==> src/rtl/fifo_push_compactor_4w_if.sv <==
// Lane-group input, FIFO write strobes and FIFO space flags for fifo_push_compactor_4w.
// The slave modport is the compactor; the master modport is its environment (upstream and FIFO).
interface fifo_push_compactor_4w_if #(
  parameter int unsigned DWIDTH = 32
);
  logic [3:0]        in_valid;
  logic [DWIDTH-1:0] in_data0;
  logic [DWIDTH-1:0] in_data1;
  logic [DWIDTH-1:0] in_data2;
  logic [DWIDTH-1:0] in_data3;
  logic              in_ready;
  logic              push0;
  logic              push1;
  logic              push2;
  logic              push3;
  logic [DWIDTH-1:0] push_data0;
  logic [DWIDTH-1:0] push_data1;
  logic [DWIDTH-1:0] push_data2;
  logic [DWIDTH-1:0] push_data3;
  logic              fifo_full;
  logic              fifo_1left_to_full;
  logic              fifo_2left_to_full;
  logic              fifo_3left_to_full;
  logic              busy;

  modport slave (
    input  in_valid, in_data0, in_data1, in_data2, in_data3,
    input  fifo_full, fifo_1left_to_full, fifo_2left_to_full, fifo_3left_to_full,
    output in_ready, busy,
    output push0, push1, push2, push3,
    output push_data0, push_data1, push_data2, push_data3
  );

  modport master (
    output in_valid, in_data0, in_data1, in_data2, in_data3,
    output fifo_full, fifo_1left_to_full, fifo_2left_to_full, fifo_3left_to_full,
    input  in_ready, busy,
    input  push0, push1, push2, push3,
    input  push_data0, push_data1, push_data2, push_data3
  );
endinterface

==> src/rtl/fifo_push_compactor_4w.sv <==
// Compacts a sparse 4-lane group into contiguous FIFO pushes limited by free space;
// entries that do not fit are staged and drained on later cycles.
module fifo_push_compactor_4w #(
  parameter int unsigned DWIDTH = 32
) (
  input logic                     clk,
  input logic                     rst_n,
  fifo_push_compactor_4w_if.slave bus
);

  logic [2:0]        pend_cnt;
  logic [DWIDTH-1:0] pend     [4];
  logic              rst_done;

  logic [DWIDTH-1:0] lane     [4];
  logic [DWIDTH-1:0] comp     [4];
  logic [2:0]        n_valid;
  logic [DWIDTH-1:0] src      [4];
  logic [2:0]        src_cnt;
  logic [2:0]        free;
  logic [2:0]        npush;
  logic [DWIDTH-1:0] shifted  [4];
  logic [DWIDTH-1:0] pdata    [4];
  logic [3:0]        push;
  logic              in_ready_w;

  assign lane[0] = bus.in_data0;
  assign lane[1] = bus.in_data1;
  assign lane[2] = bus.in_data2;
  assign lane[3] = bus.in_data3;

  assign in_ready_w = rst_done & (pend_cnt == 3'd0);

  always_comb begin
    if (bus.fifo_full)               free = 3'd0;
    else if (bus.fifo_1left_to_full) free = 3'd1;
    else if (bus.fifo_2left_to_full) free = 3'd2;
    else if (bus.fifo_3left_to_full) free = 3'd3;
    else                             free = 3'd4;
  end

  always_comb begin
    n_valid = '0;
    for (int unsigned i = 0; i < 4; i++) comp[i] = '0;
    for (int unsigned i = 0; i < 4; i++) begin
      if (bus.in_valid[i]) begin
        comp[n_valid[1:0]] = lane[i];
        n_valid            = n_valid + 3'd1;
      end
    end
  end

  // One datapath serves both modes: the source is the staging buffer while it
  // holds entries, otherwise the compacted input group (only when ready).
  always_comb begin
    if (pend_cnt != 3'd0) begin
      src     = pend;
      src_cnt = pend_cnt;
    end else if (in_ready_w) begin
      src     = comp;
      src_cnt = n_valid;
    end else begin
      for (int unsigned i = 0; i < 4; i++) src[i] = '0;
      src_cnt = '0;
    end
    npush = (src_cnt < free) ? src_cnt : free;
  end

  always_comb begin
    int unsigned idx;
    for (int unsigned i = 0; i < 4; i++) begin
      push[i]    = (3'(i) < npush);
      pdata[i]   = push[i] ? src[i] : '0;
      idx        = i + 32'(npush);
      shifted[i] = (idx < 4) ? src[idx[1:0]] : '0;
    end
  end

  always_ff @(posedge clk or negedge rst_n) begin
    if (!rst_n) begin
      pend_cnt <= '0;
      rst_done <= 1'b0;
      for (int unsigned i = 0; i < 4; i++) pend[i] <= '0;
    end else begin
      rst_done <= 1'b1;
      pend_cnt <= src_cnt - npush;
      pend     <= shifted;
    end
  end

  assign bus.in_ready   = in_ready_w;
  assign bus.busy       = (pend_cnt != 3'd0);
  assign bus.push0      = push[0];
  assign bus.push1      = push[1];
  assign bus.push2      = push[2];
  assign bus.push3      = push[3];
  assign bus.push_data0 = pdata[0];
  assign bus.push_data1 = pdata[1];
  assign bus.push_data2 = pdata[2];
  assign bus.push_data3 = pdata[3];

endmodule

==> src/flat_wrapper.sv <==
// flat-port wrapper written by rule: the top's interface ports become plain ports
module fifo_push_compactor_4w_flat 
#(
  parameter int unsigned DWIDTH = 32
)
  (clk, rst_n, bus_in_valid, bus_in_data0, bus_in_data1, bus_in_data2, bus_in_data3, bus_fifo_full, bus_fifo_1left_to_full, bus_fifo_2left_to_full, bus_fifo_3left_to_full, bus_in_ready, bus_busy, bus_push0, bus_push1, bus_push2, bus_push3, bus_push_data0, bus_push_data1, bus_push_data2, bus_push_data3);
  fifo_push_compactor_4w_if #(.DWIDTH(DWIDTH)) bus_i ();
  input logic clk;
  input logic rst_n;
  input wire logic [$bits(bus_i.in_valid)-1:0] bus_in_valid;
  input wire logic [$bits(bus_i.in_data0)-1:0] bus_in_data0;
  input wire logic [$bits(bus_i.in_data1)-1:0] bus_in_data1;
  input wire logic [$bits(bus_i.in_data2)-1:0] bus_in_data2;
  input wire logic [$bits(bus_i.in_data3)-1:0] bus_in_data3;
  input wire logic [$bits(bus_i.fifo_full)-1:0] bus_fifo_full;
  input wire logic [$bits(bus_i.fifo_1left_to_full)-1:0] bus_fifo_1left_to_full;
  input wire logic [$bits(bus_i.fifo_2left_to_full)-1:0] bus_fifo_2left_to_full;
  input wire logic [$bits(bus_i.fifo_3left_to_full)-1:0] bus_fifo_3left_to_full;
  output wire logic [$bits(bus_i.in_ready)-1:0] bus_in_ready;
  output wire logic [$bits(bus_i.busy)-1:0] bus_busy;
  output wire logic [$bits(bus_i.push0)-1:0] bus_push0;
  output wire logic [$bits(bus_i.push1)-1:0] bus_push1;
  output wire logic [$bits(bus_i.push2)-1:0] bus_push2;
  output wire logic [$bits(bus_i.push3)-1:0] bus_push3;
  output wire logic [$bits(bus_i.push_data0)-1:0] bus_push_data0;
  output wire logic [$bits(bus_i.push_data1)-1:0] bus_push_data1;
  output wire logic [$bits(bus_i.push_data2)-1:0] bus_push_data2;
  output wire logic [$bits(bus_i.push_data3)-1:0] bus_push_data3;
  assign bus_i.in_valid = bus_in_valid;
  assign bus_i.in_data0 = bus_in_data0;
  assign bus_i.in_data1 = bus_in_data1;
  assign bus_i.in_data2 = bus_in_data2;
  assign bus_i.in_data3 = bus_in_data3;
  assign bus_i.fifo_full = bus_fifo_full;
  assign bus_i.fifo_1left_to_full = bus_fifo_1left_to_full;
  assign bus_i.fifo_2left_to_full = bus_fifo_2left_to_full;
  assign bus_i.fifo_3left_to_full = bus_fifo_3left_to_full;
  assign bus_in_ready = bus_i.in_ready;
  assign bus_busy = bus_i.busy;
  assign bus_push0 = bus_i.push0;
  assign bus_push1 = bus_i.push1;
  assign bus_push2 = bus_i.push2;
  assign bus_push3 = bus_i.push3;
  assign bus_push_data0 = bus_i.push_data0;
  assign bus_push_data1 = bus_i.push_data1;
  assign bus_push_data2 = bus_i.push_data2;
  assign bus_push_data3 = bus_i.push_data3;
  fifo_push_compactor_4w #(.DWIDTH(DWIDTH)) u_core (.clk(clk), .rst_n(rst_n), .bus(bus_i));
endmodule
==> config.mk <==
export PLATFORM = asap7
export DESIGN_NAME = fifo_push_compactor_4w_flat
export DESIGN_NICKNAME = d
export VERILOG_FILES = /design/src/rtl/fifo_push_compactor_4w_if.sv /design/src/rtl/fifo_push_compactor_4w.sv /design/src/flat_wrapper.sv
export SDC_FILE = /design/constraint.sdc
export NUM_CORES = 1
export LEC_CHECK = 0
export BUFFER_PORTS_ARGS = -buffer_cell BUFx2_ASAP7_75t_R
export CELL_PAD_IN_SITES_DETAIL_PLACEMENT = 2
export CELL_PAD_IN_SITES_GLOBAL_PLACEMENT = 2
export CORE_MARGIN = 1
export CORE_UTILIZATION = 35
export CORNER = WC
export CTS_CLUSTER_SIZE = 10
export DETAILED_ROUTE_END_ITERATION = 10
export HOLD_SLACK_MARGIN = 8.0
export PLACE_DENSITY_LB_ADDON = 0.3
export RECOVER_POWER = 50
export SYNTH_ARGS = -nofsm -noshare
export SYNTH_HDL_FRONTEND = slang
export SYNTH_SLANG_ARGS = --single-unit
==> constraint.sdc <==
# times in ps, capacitances in fF
create_clock -name clk -period 3720 [get_ports clk]
set_input_delay 1116 -clock clk [delete_from_list [all_inputs] [get_ports clk]]
set_output_delay 1116 -clock clk [all_outputs]
set_load 0.5 [all_outputs]
==> flow_summary.rst <==
.. list-table::
   :header-rows: 1

   * - Metric
     - Value
   * - Run status
     - complete, but fails checks
   * - Failing checks
     - max-capacitance violations, max-slew violations
   * - Worst setup EP type
     - output port
   * - Cell count after placement
     - 1,650
   * - Setup repair after global routing missed its margin
     - false
   * - Pin count of the biggest net entering global routing
     - 121
   * - Worst Path Arrival
     - 2237 ps
   * - Final ANT Viol Nets
     - 0
   * - Most frequent standard cell in the layout excluding fill and tap cells
     - BUFx2
   * - Cell occurring most often along the worst timing path
     - BUFx2
   * - Finished Core Util
     - 41.0%
   * - Number of I/O pins
     - 272
   * - Launch instance of the worst min-delay path
     - u_core.pend[13]
   * - Count of warnings emitted by yosys
     - 1
   * - Kind of path behind the tightest hold check
     - reg -> reg
   * - Cell depth of the worst flop-to-flop path
     - 11
   * - Final Hold Fails
     - 0
   * - Inserted Clock Buffers
     - 17
   * - DR pass1 iterations
     - 4
   * - Root cell of the clock tree
     - BUFx4
   * - Detailed-route wire length
     - 5850 µm
   * - Worst path bufs/invs
     - 4
   * - Final period util
     - 90.1%
   * - Die outline height
     - 22.9 µm
   * - Final setup violation count
     - 0
   * - Final setup skew
     - 6.98 ps
   * - Setup TNS
     - 0 ps
   * - Relative max-transition margin
     - -169%
   * - TritonCTS clock tree
     - done
   * - Via density per instance
     - 8.70
   * - Startpoint of the most critical register-to-register path
     - u_core.pend_cnt[1]
   * - Critical path class
     - in -> out
   * - Async SR Flop Fraction
     - 100%
   * - Worst-skew pair later-pin latency
     - 127 ps
   * - Maximum achievable frequency
     - 298 MHz
   * - Total Power
     - 210 µW
   * - Slew at the pin closest to its max-slew limit
     - 862 ps
   * - Detail Placement HPWL
     - 3680 µm
   * - Cells taking the most area after synthesis
     - DFFASRHQNx1 (33%), AO32x1 (9.7%), AND2x2 (8.0%)
   * - # Max-Cap Violations
     - 2
   * - Number of placement rows
     - 77
   * - Clk buf depth
     - 2
   * - DRC errors left
     - 0
   * - Post-CTS setup-driven buffer insertion count
     - 0
   * - Total number of clock tree sinks
     - 132
   * - Largest fanout of any net on the critical path
     - 34
   * - Clock transition time at the flip-flop clock pins of the worst setup and hold paths
     - 22 ps
   * - CTS hold repair buffers
     - 0
   * - Crit path required time
     - 2604 ps
   * - Number of H-tree levels
     - 4
   * - Number of different library cells in the post-synthesis netlist
     - 33
   * - Growth of design area from synthesis to finish
     - 16.0%
   * - Number of filler cells placed in the layout
     - 2,807
   * - Main synth FF type
     - DFFASRHQNx1
   * - Antenna diode instance count
     - 0
   * - Initial drt markers
     - 415
   * - Flip-flop and latch count after synthesis
     - 132
   * - Cell-by-cell listing of the critical path
     - BUFx2 -> BUFx2 -> XOR2x2 -> XNOR2x2 -> OAI21x1 -> AO21x1 -> NOR3x1 -> NAND2x1 -> BUFx2 -> AND2x2 -> BUFx2
   * - Post-synthesis average cell area
     - 0.124 µm²
   * - Global placement routability congestion
     - 0.566
   * - Via count
     - 14,600
   * - Global-route wire length before repair
     - 8370 µm
   * - Static leakage
     - 1950 nW
   * - Sequential element share of the synthesized area
     - 32.6%
   * - Dominant cell type by area after synthesis
     - DFFASRHQNx1
   * - Critical R2R Capture
     - u_core.pend[123]
   * - Post-layout nets
     - 1,656
   * - Most frequent cells in the layout
     - BUFx2 (291), INVx1 (140), AND2x2 (140), TIEHIx1 (133), DFFASRHQNx1 (132)
   * - Category of the worst setup path launch point
     - input port
   * - Final global-route overflow total
     - 0
   * - Fraction of synthesized cell area taken by the top area cell type
     - 32.6%
   * - Area of the die
     - 526 µm²
   * - Vias in the first global route
     - 13,600
   * - Slowest cell delay on critical path
     - 226 ps
   * - Number of instances on the worst hold path
     - 3
   * - Max Transition Viols Final
     - 475
   * - Top Family by Delay on Critical Path
     - simple AND/OR/NAND/NOR gates
   * - Final cell count without fillers
     - 1,682
   * - Ratio of total power to cell area
     - 1180 nW/µm²
   * - Global-route total usage across every layer
     - 13.0%
   * - Initial core utilization
     - 35.3%
   * - Share of final-layout standard cells stronger than drive strength 1
     - 45.9%
   * - Time the worst path needs with I/O delays and setup
     - 3353 ps
   * - Netlist area before placement
     - 153 µm²
   * - Register-to-register setup slack
     - 2311 ps
   * - Max stage delay cell, worst path
     - AO21x1
   * - Cells after synthesis
     - 1,240
   * - Core area
     - 434 µm²
   * - Hold EP
     - u_core.pend[13]
   * - DIE WIDTH
     - 22.9 µm
   * - Worst IR Drop VDD
     - 0.349 mV
   * - Port Buffers
     - 271
   * - Number of instances resized during post-cts repair
     - 0
   * - Post-DR wirelength/cell
     - 3.48 µm
worst max-delay path by stage:
| stage | start | endpoint | slack, ps | cells after the start |
|---|---|---|---|---|
| finish | bus_in_valid[0] | bus_push_data0[28] | 367 | 11 |
| global placement | bus_in_valid[0] | bus_push_data0[30] | 551 | 11 |
| detailed placement | bus_in_valid[0] | bus_push_data0[27] | 534 | 11 |
| CTS | bus_in_valid[0] | bus_push_data2[28] | 532 | 11 |
| global route | bus_in_valid[0] | bus_push_data0[27] | 331 | 11 |
| floorplan | bus_in_valid[3] | bus_push_data2[10] | 978 | 12 |
where the power goes:
group          internal, mW  switching [mW]  total, mW  leakage, nW
sequential           0.0447         0.00325     0.0482          279
clock                0.0237          0.0131     0.0369          112
combinational        0.0638          0.0592      0.125         1560
total                 0.132          0.0756      0.210         1950
metrics by stage:
step	hold WS [ps]	setup slack, ps	instance area (µm²)
floorplan	124	978	159
global placement	130	551	173
detailed placement	130	534	173
CTS	131	532	178
global route	135	331	178
finish	130	367	178
synthesized netlist by cell type, types with 3 or more instances:
master,n
NOR2x1,5
AO21x1,67
AND4x1,4
BUFx2,145
AO32x1,128
NAND2x1,5
OR4x1,34
AO221x1,37
AND3x1,68
XOR2x2,3
BUFx3,15
AO22x1,64
OR2x2,128
DFFASRHQNx1,132
INVx1,142
OA211x2,32
OA21x2,40
AND2x2,140
BUFx6f,5
AO222x2,28
final cells by class:
class	instances	area, µm²	area share, %
clock buffers	30	5.55	3.12
inverters	142	6.24	3.51
multi-input cells	799	84.4	47.5
well taps	154	4.49	2.52
flip-flops and latches	132	50.0	28.1
tie cells	133	5.82	3.27
repair buffers	292	21.4	12.0
tightest hold or removal path, stage by stage (launching register included):
cell and delay, ps:
DFFASRHQNx1 78, INVx1 12, AO32x1 35, AND3x1 28
kinds of logic after synthesis:
group | count (synthesis) | synth area share, %
AO/OA/AOI/OAI | 404 | 31.7
XOR/XNOR | 5 | 0.523
flip-flops | 132 | 32.6
AND/OR/NAND/NOR | 387 | 22.5
buffers and inverters | 308 | 12.3
other | 1 | 0.0285
adder cells (fa/ha/maj) | 3 | 0.304
flip-flops by register name (all words and copies together), names as in the netlist:
name / count
u_core.pend: 128
u_core.pend_cnt: 3
u_core.rst_done: 1
metal layers:
metal  up-vias  global-route usage (%)  wire length, µm
M7           -                       0                0
M3        1108                    26.9             2910
M2        8415                    29.8             2190
M1        4907                       -                -
M6           0                       0                0
M5           2                    2.81              171
M4         205                    3.39              576
Note: power is estimated with default switching activity, not from simulation.
